$ cat config.mk
export PLATFORM = ihp-sg13g2
export DESIGN_NAME = fetch_controller
export DESIGN_NICKNAME = d
export VERILOG_FILES = /design/src/rtl/frontend_pkg.sv /design/src/rtl/fetch_credit_counter.sv /design/src/rtl/fetch_controller.sv
export SDC_FILE = /design/constraint.sdc
export NUM_CORES = 1
export LEC_CHECK = 0
export ABC_AREA = 1
export BUFFER_PORTS_ARGS = -buffer_cell sg13g2_buf_4
export CAP_MARGIN = 20
export CORE_MARGIN = 25
export CORE_UTILIZATION = 52
export CTS_BUF_LIST = sg13g2_buf_8
export DETAILED_ROUTE_END_ITERATION = 12
export PLACE_DENSITY_LB_ADDON = 0.05
export SLEW_MARGIN = 20
export SYNTH_ARGS = -nofsm -noshare
export SYNTH_HDL_FRONTEND = slang
export SYNTH_SLANG_ARGS = --single-unit
$ cat constraint.sdc
create_clock -name clk -period 2.9 [get_ports clk]
set_clock_uncertainty 0.05 [all_clocks]
set_input_delay 0.58 -clock clk [delete_from_list [all_inputs] [get_ports clk]]
set_output_delay 0.58 -clock clk [all_outputs]
set_load 0.02 [all_outputs]
$ cat src/rtl/frontend_pkg.sv
// Shared front-end types and constants.
//   fetch_t       : {instruction, pc} entry pushed into the instruction queue
//   fetch_state_t : fetch sequencer states
//   DEFAULT_RESET_PC / FETCH_BYTES : reset fetch address and PC step per word
package frontend_pkg;

    typedef struct packed {
        logic [31:0] instruction;
        logic [31:0] pc;
    } fetch_t;

    typedef enum logic [1:0] {
        IDLE,
        WAIT,
        DRAIN
    } fetch_state_t;

    localparam logic [31:0] DEFAULT_RESET_PC = 32'h1ECE_B000;
    localparam logic [31:0] FETCH_BYTES      = 32'd4;

endpackage

$ cat src/rtl/fetch_credit_counter.sv
// Credit counter tracking free instruction-queue slots.
//   clk, rst  : clock, synchronous active-high reset (count = depth)
//   inc       : a slot was freed (queue dequeue)
//   dec       : a slot was reserved (fetch issued)
//   load_max  : restore all credits (queue flush); overrides inc/dec
//   nonzero   : at least one credit available
module fetch_credit_counter #(
    parameter int unsigned IQUEUE_INDEX_WIDTH = 2
) (
    input  logic clk,
    input  logic rst,
    input  logic inc,
    input  logic dec,
    input  logic load_max,
    output logic nonzero
);

    localparam logic [IQUEUE_INDEX_WIDTH:0] CREDIT_MAX = {1'b1, {IQUEUE_INDEX_WIDTH{1'b0}}};

    logic [IQUEUE_INDEX_WIDTH:0] count_q;

    always_ff @(posedge clk) begin
        if (rst || load_max) begin
            count_q <= CREDIT_MAX;
        end else if (inc && !dec) begin
            // Saturate at depth; a spurious dequeue must not wrap the count.
            if (count_q != CREDIT_MAX) begin
                count_q <= count_q + 1'b1;
            end
        end else if (dec && !inc) begin
            if (count_q != '0) begin
                count_q <= count_q - 1'b1;
            end
        end
    end

    assign nonzero = (count_q != '0);

endmodule

$ cat src/rtl/fetch_controller.sv
// Front-end fetch sequencer between the PC, the instruction memory port and the
// instruction queue. One word-aligned fetch outstanding at a time, throttled by
// queue credits; redirects flush the queue and squash the in-flight fetch.
//   clk, rst             : clock, synchronous active-high reset
//   redirect/redirect_pc : back-end redirect pulse and target (bits [1:0] dropped)
//   stall                : blocks new issues only
//   imem_addr/imem_rmask : request address and one-cycle 4'hF read strobe
//   imem_rdata/imem_resp : returned word and its one-cycle strobe
//   iq_enq/enq_entry     : queue push of {instruction, pc}
//   iq_deq               : queue dequeue by decode (frees a credit)
//   iq_flush             : one-cycle queue clear
module fetch_controller
    import frontend_pkg::*;
#(
    parameter int unsigned IQUEUE_INDEX_WIDTH = 2,
    parameter logic [31:0] RESET_PC           = DEFAULT_RESET_PC
) (
    input  logic        clk,
    input  logic        rst,
    input  logic        redirect,
    input  logic [31:0] redirect_pc,
    input  logic        stall,
    output logic [31:0] imem_addr,
    output logic [3:0]  imem_rmask,
    input  logic [31:0] imem_rdata,
    input  logic        imem_resp,
    output logic        iq_enq,
    output fetch_t      enq_entry,
    input  logic        iq_deq,
    output logic        iq_flush
);

    fetch_state_t state_q;
    logic [31:0]  pc_q;
    logic [31:0]  fetch_pc_q;
    logic         credit_ok;
    logic         issue;
    logic         accept;

    assign issue  = !rst && (state_q == IDLE) && !redirect && !stall && credit_ok;
    // Response is pushed in the cycle it arrives unless a redirect kills it.
    assign accept = !rst && (state_q == WAIT) && imem_resp && !redirect;

    always_comb begin
        imem_addr  = '0;
        imem_rmask = 4'h0;
        iq_enq     = 1'b0;
        enq_entry  = '0;
        iq_flush   = !rst && redirect;
        if (issue) begin
            imem_addr  = pc_q;
            imem_rmask = 4'hF;
        end
        if (accept) begin
            iq_enq                = 1'b1;
            enq_entry.instruction = imem_rdata;
            enq_entry.pc          = fetch_pc_q;
        end
    end

    always_ff @(posedge clk) begin
        if (rst) begin
            state_q    <= IDLE;
            pc_q       <= RESET_PC;
            fetch_pc_q <= '0;
        end else if (redirect) begin
            pc_q <= redirect_pc & ~32'd3;
            unique case (state_q)
                // Without a response this cycle the squashed one is still owed.
                WAIT:    state_q <= imem_resp ? IDLE : DRAIN;
                DRAIN:   state_q <= imem_resp ? IDLE : DRAIN;
                default: state_q <= IDLE;
            endcase
        end else begin
            unique case (state_q)
                IDLE: begin
                    if (issue) begin
                        fetch_pc_q <= pc_q;
                        state_q    <= WAIT;
                    end
                end
                WAIT: begin
                    if (imem_resp) begin
                        pc_q    <= fetch_pc_q + FETCH_BYTES;
                        state_q <= IDLE;
                    end
                end
                DRAIN: begin
                    if (imem_resp) begin
                        state_q <= IDLE;
                    end
                end
                default: state_q <= IDLE;
            endcase
        end
    end

    fetch_credit_counter #(
        .IQUEUE_INDEX_WIDTH(IQUEUE_INDEX_WIDTH)
    ) u_credits (
        .clk      (clk),
        .rst      (rst),
        .inc      (iq_deq),
        .dec      (issue),
        .load_max (redirect && !rst),
        .nonzero  (credit_ok)
    );

endmodule

# ---- Word-level counts from Yosys, hierarchy flattened
# Index checks and enable logic that the tools add are counted.
dict set report word_totals {
  register_bits 69
  out_inout_bits 102
}
dict set report op_classes {
  addsub 3
  eq_ne 6
  mux 17
  n_bitwise 1
  n_reduce_logical 29
}
# cell n
set op_table {}
lappend op_table {{$mux 32} 4}
lappend op_table {{$mux 64} 1}
lappend op_table {{$add 32x3->32 const B} 1}
lappend op_table {{$mux 3} 4}
lappend op_table {{$logic_and 1x1->1} 10}
lappend op_table {{$mux 2} 5}
lappend op_table {{$reduce_bool 2->1} 4}
lappend op_table {{$reduce_and 2->1} 3}
lappend op_table {{$reduce_and 3->1} 2}
lappend op_table {{$logic_not 1->1} 5}
lappend op_table {{$mux 4} 1}
lappend op_table {{$pmux 2 s2} 1}
lappend op_table {{$reduce_or 2->1} 2}
lappend op_table {{$add 3x1->3 const B} 1}
lappend op_table {{$ne 3x1->1 const B} 1}
lappend op_table {{$ne 3x2->1 const B} 1}
lappend op_table {{$ne 3x3->1 const B} 1}
lappend op_table {{$reduce_bool 3->1} 1}
lappend op_table {{$sub 3x1->3 const B} 1}
lappend op_table {{$eq 2x1->1 const B} 1}
lappend op_table {{$eq 2x2->1 const B} 1}
lappend op_table {{$logic_not 2->1} 1}
lappend op_table {{$ne 2x2->1 const B} 1}
lappend op_table {{$logic_or 1x1->1} 1}
lappend op_table {{2 further kinds} 2}

# ---- Logic depth before layout (Yosys ltp)
# Gate-level depths: netlist (run 1).
dict set report logic_depth {
  ltp_word 9
  depth_mapped 14
}

# ---- By module
# A second synthesis (run 1) with hierarchy kept.
dict set report hier_totals {
  cells_unflattened 556
  hier_area_um2 7271.5
}
# mod n_inst cells_each area_each_um2 seq_area_each_um2
set modules_own_cells {}
lappend modules_own_cells {fetch_controller 1 517 6823.4 3233.3}
lappend modules_own_cells {fetch_credit_counter 1 39 448.2 147.0}

# ---- Worst setup path after synthesis (run 1)
# No wires, ideal clock.
dict set report synth_timing {
  kind {input -> output}
  from {in rst}
  to {out enq_entry[55] (netlist bit)}
  arrival_ps 1731
  required_ps 2270
  setup_slack_ps 539
  stages 8
  path_buffers 3
  path_cell_list {buf_1 -> nor2_1 -> inv_1 -> nor2_1 -> inv_1 -> buf_1 -> buf_1 -> nor2b_1}
}
# element line_no
set synth_rtl {}
lappend synth_rtl {{start: declaration} fetch_controller.sv:19} ;# input logic rst,
lappend synth_rtl {{end: declaration} fetch_controller.sv:28} ;# output fetch_t enq_entry,

# ---- Final worst setup path (run 1)
dict set report layout_timing {
  from {reg fetch_pc_q[3]}
  to {reg pc_q[31]}
}
dict set report layout_between {
  elab_chain_len 4
}
# element line_no
set layout_rtl {}
lappend layout_rtl {{start: declaration} fetch_controller.sv:35} ;# logic [31:0] fetch_pc_q;
lappend layout_rtl {{start signal: assignment} fetch_controller.sv:78} ;# fetch_pc_q <= pc_q;
lappend layout_rtl {{$add 32x3->32} fetch_controller.sv:84} ;# pc_q <= fetch_pc_q + FETCH_BYTES;
lappend layout_rtl {{$mux 32} fetch_controller.sv:83} ;# if (imem_resp) begin
lappend layout_rtl {{$mux 32} fetch_controller.sv:75} ;# unique case (state_q)
lappend layout_rtl {{$mux 32} fetch_controller.sv:66} ;# end else if (redirect) begin
lappend layout_rtl {{end signal: assignment} fetch_controller.sv:67} ;# pc_q <= redirect_pc & ~32'd3;
lappend layout_rtl {{end signal: assignment} fetch_controller.sv:84}
lappend layout_rtl {{end: declaration} fetch_controller.sv:34} ;# logic [31:0] pc_q;
# No other way between the ends. The select of a mux whose other input is x is not followed.
# A chain may end at the register's enable or synchronous reset.

==> results of run 1 <==
==> registers in the layout (all words and copies together), names as in the netlist <==
| register | count |
|---|---|
| fetch_pc_q | 32 |
| pc_q | 32 |
| state_q | 2 |
| u_credits.count_q | 3 |
==> cells in the mapped netlist <==
cell and number:
nor2_1 52, a21oi_1 67, nand2_1 113, nand2_2 1, dfrbpq_1 69, nor2b_1 34, nand4_1 6, a221oi_1 2
o21ai_1 14, nor3_2 6, inv_1 89, xnor2_1 3, inv_2 1, nand3_1 43, inv_4 1, a22oi_1 16
a21oi_2 1, nor3_1 3, buf_1 35, tiehi 1
==> power by group through the flow <==
stage	logic (mW)	clock network, mW	registers, mW
4_1_cts	0.190	0.719	1.33
3_5_place_dp	0.189	0	1.35
6_report	0.192	0.713	1.33
2_1_floorplan	0.0954	0	1.34
5_1_grt	0.210	0.759	1.34
3_3_place_gp	0.184	0	1.34
==> layout make-up <==
type	count	area, um2
Timing Repair Buffer	215	2790
Fill cell	573	2550
Multi-Input combinational cell	361	3090
Tie cell	69	501
Clock inverter	11	59.9
Clock buffer	17	401
Sequential cell	69	3380
Inverter	91	503
==> per-layer routing <==
metal	GRT usage [%]	wire [um]
Metal4	0.412	803
Metal5	0	0
Metal3	13.0	7590
Metal2	27.4	12200
==> worst max path at each step <==
stage / from / endpoint
finish: fetch_pc_q[3] / pc_q[31]
CTS: fetch_pc_q[3] / pc_q[29]
floorplan: rst / enq_entry[55]
detailed placement: fetch_pc_q[3] / pc_q[31]
global placement: fetch_pc_q[3] / pc_q[29]
global route: fetch_pc_q[3] / pc_q[31]
==> per-stage QoR <==
step / power (mW) / instance area [um2]
2_1_floorplan: 1.44 / 7730
3_3_place_gp: 1.53 / 10200
3_5_place_dp: 1.53 / 10200
4_1_cts: 2.24 / 10700
5_1_grt: 2.31 / 10700
6_report: 2.24 / 10700
==> tightest hold or removal path: cells and delay by family (launching register included) <==
| kind | cells | cell delay, ps |
|---|---|---|
| AOI/OAI and AO/OA | 1 | 50 |
| and+or+nand+nor | 1 | 40 |
| DFF | 1 | 180 |
==> kinds of logic (layout without fill, tap and decap cells) <==
logic type / count (synthesis) / in the layout / share of synthesized area (%)
simple gates: 258 / 258 / 29.0
buf+inv: 126 / 334 / 10.5
compound gates: 100 / 100 / 13.2
flops: 69 / 69 / 46.7
xor+xnor: 3 / 3 / 0.602
other cells: 1 / 69 / 0.100
==> reports/metrics.cfg, run 1 <==
[floorplanning]
nWellTaps=0
die_h_um=168
coreArea_um2=13300
row_count=30
num_io_pins=172
die_w_um=168
dieArea_um2=28200
initial_core_util_pct=54.5

[logic_synthesis]
synth_top_area_share_pct=46.7
yosys-top-cells-area=dfrbpq_1, nand2_1, a21oi_1
synthDistinctLibCells=20
ys_ff_latch=69
synth_seq_area_share_pct=46.7
synth_warnings=1
yosys.area.top_type=dfrbpq_1
netlist_instances=557
syn_area_um2=7240
syn_area_per_cell_um2=13.0

[setup_path]
critPathLaunchType=register
worst_ep_arrival_time_ps=2690
rr_endpoint=pc_q[31]
path_class=register to register
critPathCaptureType=register
critPathMaxFanout=6
worstPathRequired_ps=2950
cp_slowest_stage_delay_ps=250
regToRegSetupSlack_ps=260
r2r_cells=14
cp.depth=14
cp_num_buf_inv=1
path_cells=nand2_2 -> nor3_2 -> nand4_1 -> nor3_2 -> nand4_1 -> nor3_2 -> nand4_1 -> buf_2 -> nor3_2 -> nand4_1 -> nor3_2 -> nand4_1 -> a21oi_1 -> a21oi_1
timing.rr.start=fetch_pc_q[3]
slowest_stage=nand4_1
cpLargestDelayFamily=simple AND/OR/NAND/NOR gates

[sta]
fin_crit_ps=2640
worst_slack_ps=263
fmax_mhz=379
slew-limit-headroom_pct=83.0
drv_fanout=1
tightestPinTransition_ps=425
finalSetupTns_ps=0
drv_slew=0
min_period_over_period_pct=90.9
hold_viol_final=0
finalSetupViolCount=0
rsz0062_at_grt=no
fin_hold_ws_ps=256

[power]
swShare_pct=17.3
internal_power_mw=1.85
power.share.clock_pct=31.8
p_leak_nw=243
comb_power_share_pct=8.6
seq_power_share_pct=59.6
ir_drop_mv=4.61
power.switching_uw=388
power.density_nw_per_um2=209

[cts]
clockBufferDepth=2
cts_buffers=17
cts_root_buf=buf_8
cts_resized=0
clock_sinks=69
cts_setup_buffers=0
cts.reportedPaths.clkPinSlew_ps=30
cts_hold_buf=0
cts_max_level=4
tritoncts=built
clk_latency_ps=220

[worst_hold_path]
hold_path.class=register to register
worstHoldStart=fetch_pc_q[19]
whs_path_depth=2
whs_endpoint=fetch_pc_q[19]

[layout]
area_growth_syn_to_layout_pct=48.2
n_antenna_cell=0
final_nets=894
final_cell_mix=buf_4, nand2_1, inv_1, dfrbpq_1, tiehi
final_common_cell=buf_4
drive_above_1_share_pct=23.6
final_util_pct=80.8
layoutNonFillerInstCount=833

[global_route]
grt-ovfl-total=0
grt_pass1_vias=4469
grt_pass1_wl_um=31000
antenna_found_initial=0
grt_max_degree=17
track_usage_pct=9.78

[drt]
wirelength_um=20500
dr.first_iter.drc_count=274
antenna_left=0
vias=4371
first_pass_iters=5
drc=0
vias_per_cell=5.25
routedWlPerCell_um=24.7

[placed_design]
pre_cts_slack_ps=218
hpwlAfterDp_um=17300
place_congestion=0.564
io_buffers=169
dp.cells=803

[run_status]
outcome=finished, violations left
failed_checks=max-fanout violations

[job]
maxCapViolations=0

No activity file was read; power rests on OpenSTA's default activity.
==> run 2, diff against run 1 <==
- CORE_UTILIZATION: 52 -> 40
==> reports/metrics.cfg, run 2 (synthesis results as in run 1) <==
[cts]
cts_hold_buf=0  ; unchanged
cts_max_level=4  ; unchanged
cts_root_buf=buf_8
clockBufferDepth=2  ; unchanged
tritoncts=built
clock_sinks=69  ; unchanged
cts.reportedPaths.clkPinSlew_ps=30  ; about the same
clk_latency_ps=230  ; about the same
cts_buffers=17  ; unchanged

[power]
power.density_nw_per_um2=209  ; +0.24%
p_leak_nw=508  ; +110%
power.total_mw=2.24  ; +0.21%
ir_drop_mv=7.26  ; +58%

[setup_path]
timing.rr.start=fetch_pc_q[3]
regToRegSetupSlack_ps=290  ; +20 ps
rr_endpoint=pc_q[31]
worst_ep_arrival_time_ps=2660  ; -30 ps
startpoint=fetch_pc_q[3]
path_class=register to register
critPathLaunchType=register
worstPathRequired_ps=2950  ; about the same
critPathCaptureType=register
critPathMaxFanout=6  ; unchanged
r2r_cells=14  ; unchanged

[sta]
worst_slack_ps=288  ; +25.0 ps
finalSetupTns_ps=0  ; unchanged
drv_slew=0  ; unchanged
tightestPinTransition_ps=428  ; +3.38 ps
fin_crit_ps=2610  ; -25.0 ps
rsz0062_at_grt=no
slew-limit-headroom_pct=82.9  ; -0.13 points
finalSetupViolCount=0  ; unchanged
hold_viol_final=0  ; unchanged
min_period_over_period_pct=90.1  ; -0.86 points
drv_fanout=1  ; unchanged
fmax_mhz=383  ; +0.96%

[global_route]
grt_pass1_vias=4431  ; -0.85%
grt_pass1_wl_um=30000  ; -3.5%
grt_max_degree=17  ; unchanged
track_usage_pct=7.89  ; -1.9 points
grt-ovfl-total=0  ; unchanged
antenna_found_initial=0  ; unchanged

[drt]
vias_per_cell=4.99  ; -4.9%
drc=0  ; unchanged
wirelength_um=19900  ; -3.3%
vias=4152  ; -5.0%
first_pass_iters=4  ; -1
antenna_left=0  ; unchanged
dr.first_iter.drc_count=242  ; -12%
routedWlPerCell_um=23.9  ; -3.2%

[placed_design]
hpwlAfterDp_um=16800  ; -3.1%
place_congestion=0.535  ; -5.1%
pre_cts_slack_ps=245  ; +27.3 ps
io_buffers=169  ; unchanged
post_dp_cell_area_um2=10200  ; about the same

[layout]
final_util_pct=60.5  ; -20 points
design_area_um2=10700  ; about the same
drive_above_1_share_pct=23.9  ; +0.27 points
area_growth_syn_to_layout_pct=48.2  ; about the same
final_nets=893  ; -0.11%
largestRegisters=fetch_pc_q x32, pc_q x32, u_credits.count_q x3
n_antenna_cell=0  ; unchanged
final_cell_mix=buf_4, nand2_1, inv_1, dfrbpq_1, tiehi
final_common_cell=buf_4

[worst_hold_path]
hold_path.class=register to register
whs_endpoint=fetch_pc_q[0]
whs_path_depth=2  ; unchanged
worstHoldStart=fetch_pc_q[0]

[floorplanning]
num_io_pins=172  ; unchanged
row_count=35  ; +17%
initial_core_util_pct=40.8  ; -14 points
die_h_um=185  ; +9.8%
die_w_um=185  ; +9.8%
nWellTaps=0  ; unchanged
dieArea_um2=34000  ; +21%
coreArea_um2=17700  ; +33%

[job]
maxCapViolations=0  ; unchanged

[run_status]
outcome=finished, violations left
failed_checks=max-fanout violations

## run 2: worst max-delay path, stage by stage, from the launching register on
cell and delay [ps]:
dfrbpq_1 220, nand2_2 90, nor3_2 110, nand4_1 240, nor3_2 150, nand4_1 140, buf_2 120, nor3_2 90
nand4_1 230, nor3_2 190, nand4_1 260, nor3_2 240, nand4_1 180, a21oi_1 110, a21oi_1 80
## run 2: power by group
group,switching (mW),internal (mW)
clock network,0.283,0.437
logic,0.0945,0.0948
registers,0.0148,1.32
total,0.393,1.85
## run 2: how the worst max path moves through the flow
stage / endpoint / slack (ps) / depth (start not counted)
after floorplan: enq_entry[55] / 540 / 8
after global placement: pc_q[29] / 360 / 14
after detailed placement: pc_q[31] / 250 / 13
after CTS: pc_q[31] / 240 / 13
after global routing: pc_q[31] / 30 / 14
final: pc_q[31] / 290 / 14
## run 2: area by class of cell
class / count / area [um2]
inverters: 91 / 503
tie cells: 69 / 501
repair buffers: 214 / 2790
clock buffers: 17 / 401
fillers: 993 / 6990
flip-flops and latches: 69 / 3380
multi-input cells: 361 / 3090
clock inverters: 11 / 59.9
## run 2: through the flow
step,instances,hold WS [ps]
after floorplan,625,223
after global placement,802,236
after detailed placement,802,239
after CTS,830,248
after global routing,832,270
final,832,244
## run 2: timing repair
item / 4_1_cts / 5_1_grt
endpoints found under the hold margin: 0 / 0
setup buffers: 0 / 2
endpoints found under the setup margin: 0 / 4
resized for setup: 0 / 0
## run 2: per-layer routing
metal	wire length, um	track usage (%)	vias to the layer above	part of all wire [%]
Metal5	0	0	-	0
Metal4	120	0	0	0.60
Metal3	7990	11.8	35	40
Metal2	11800	20.8	1835	59
Metal1	-	-	2282	-
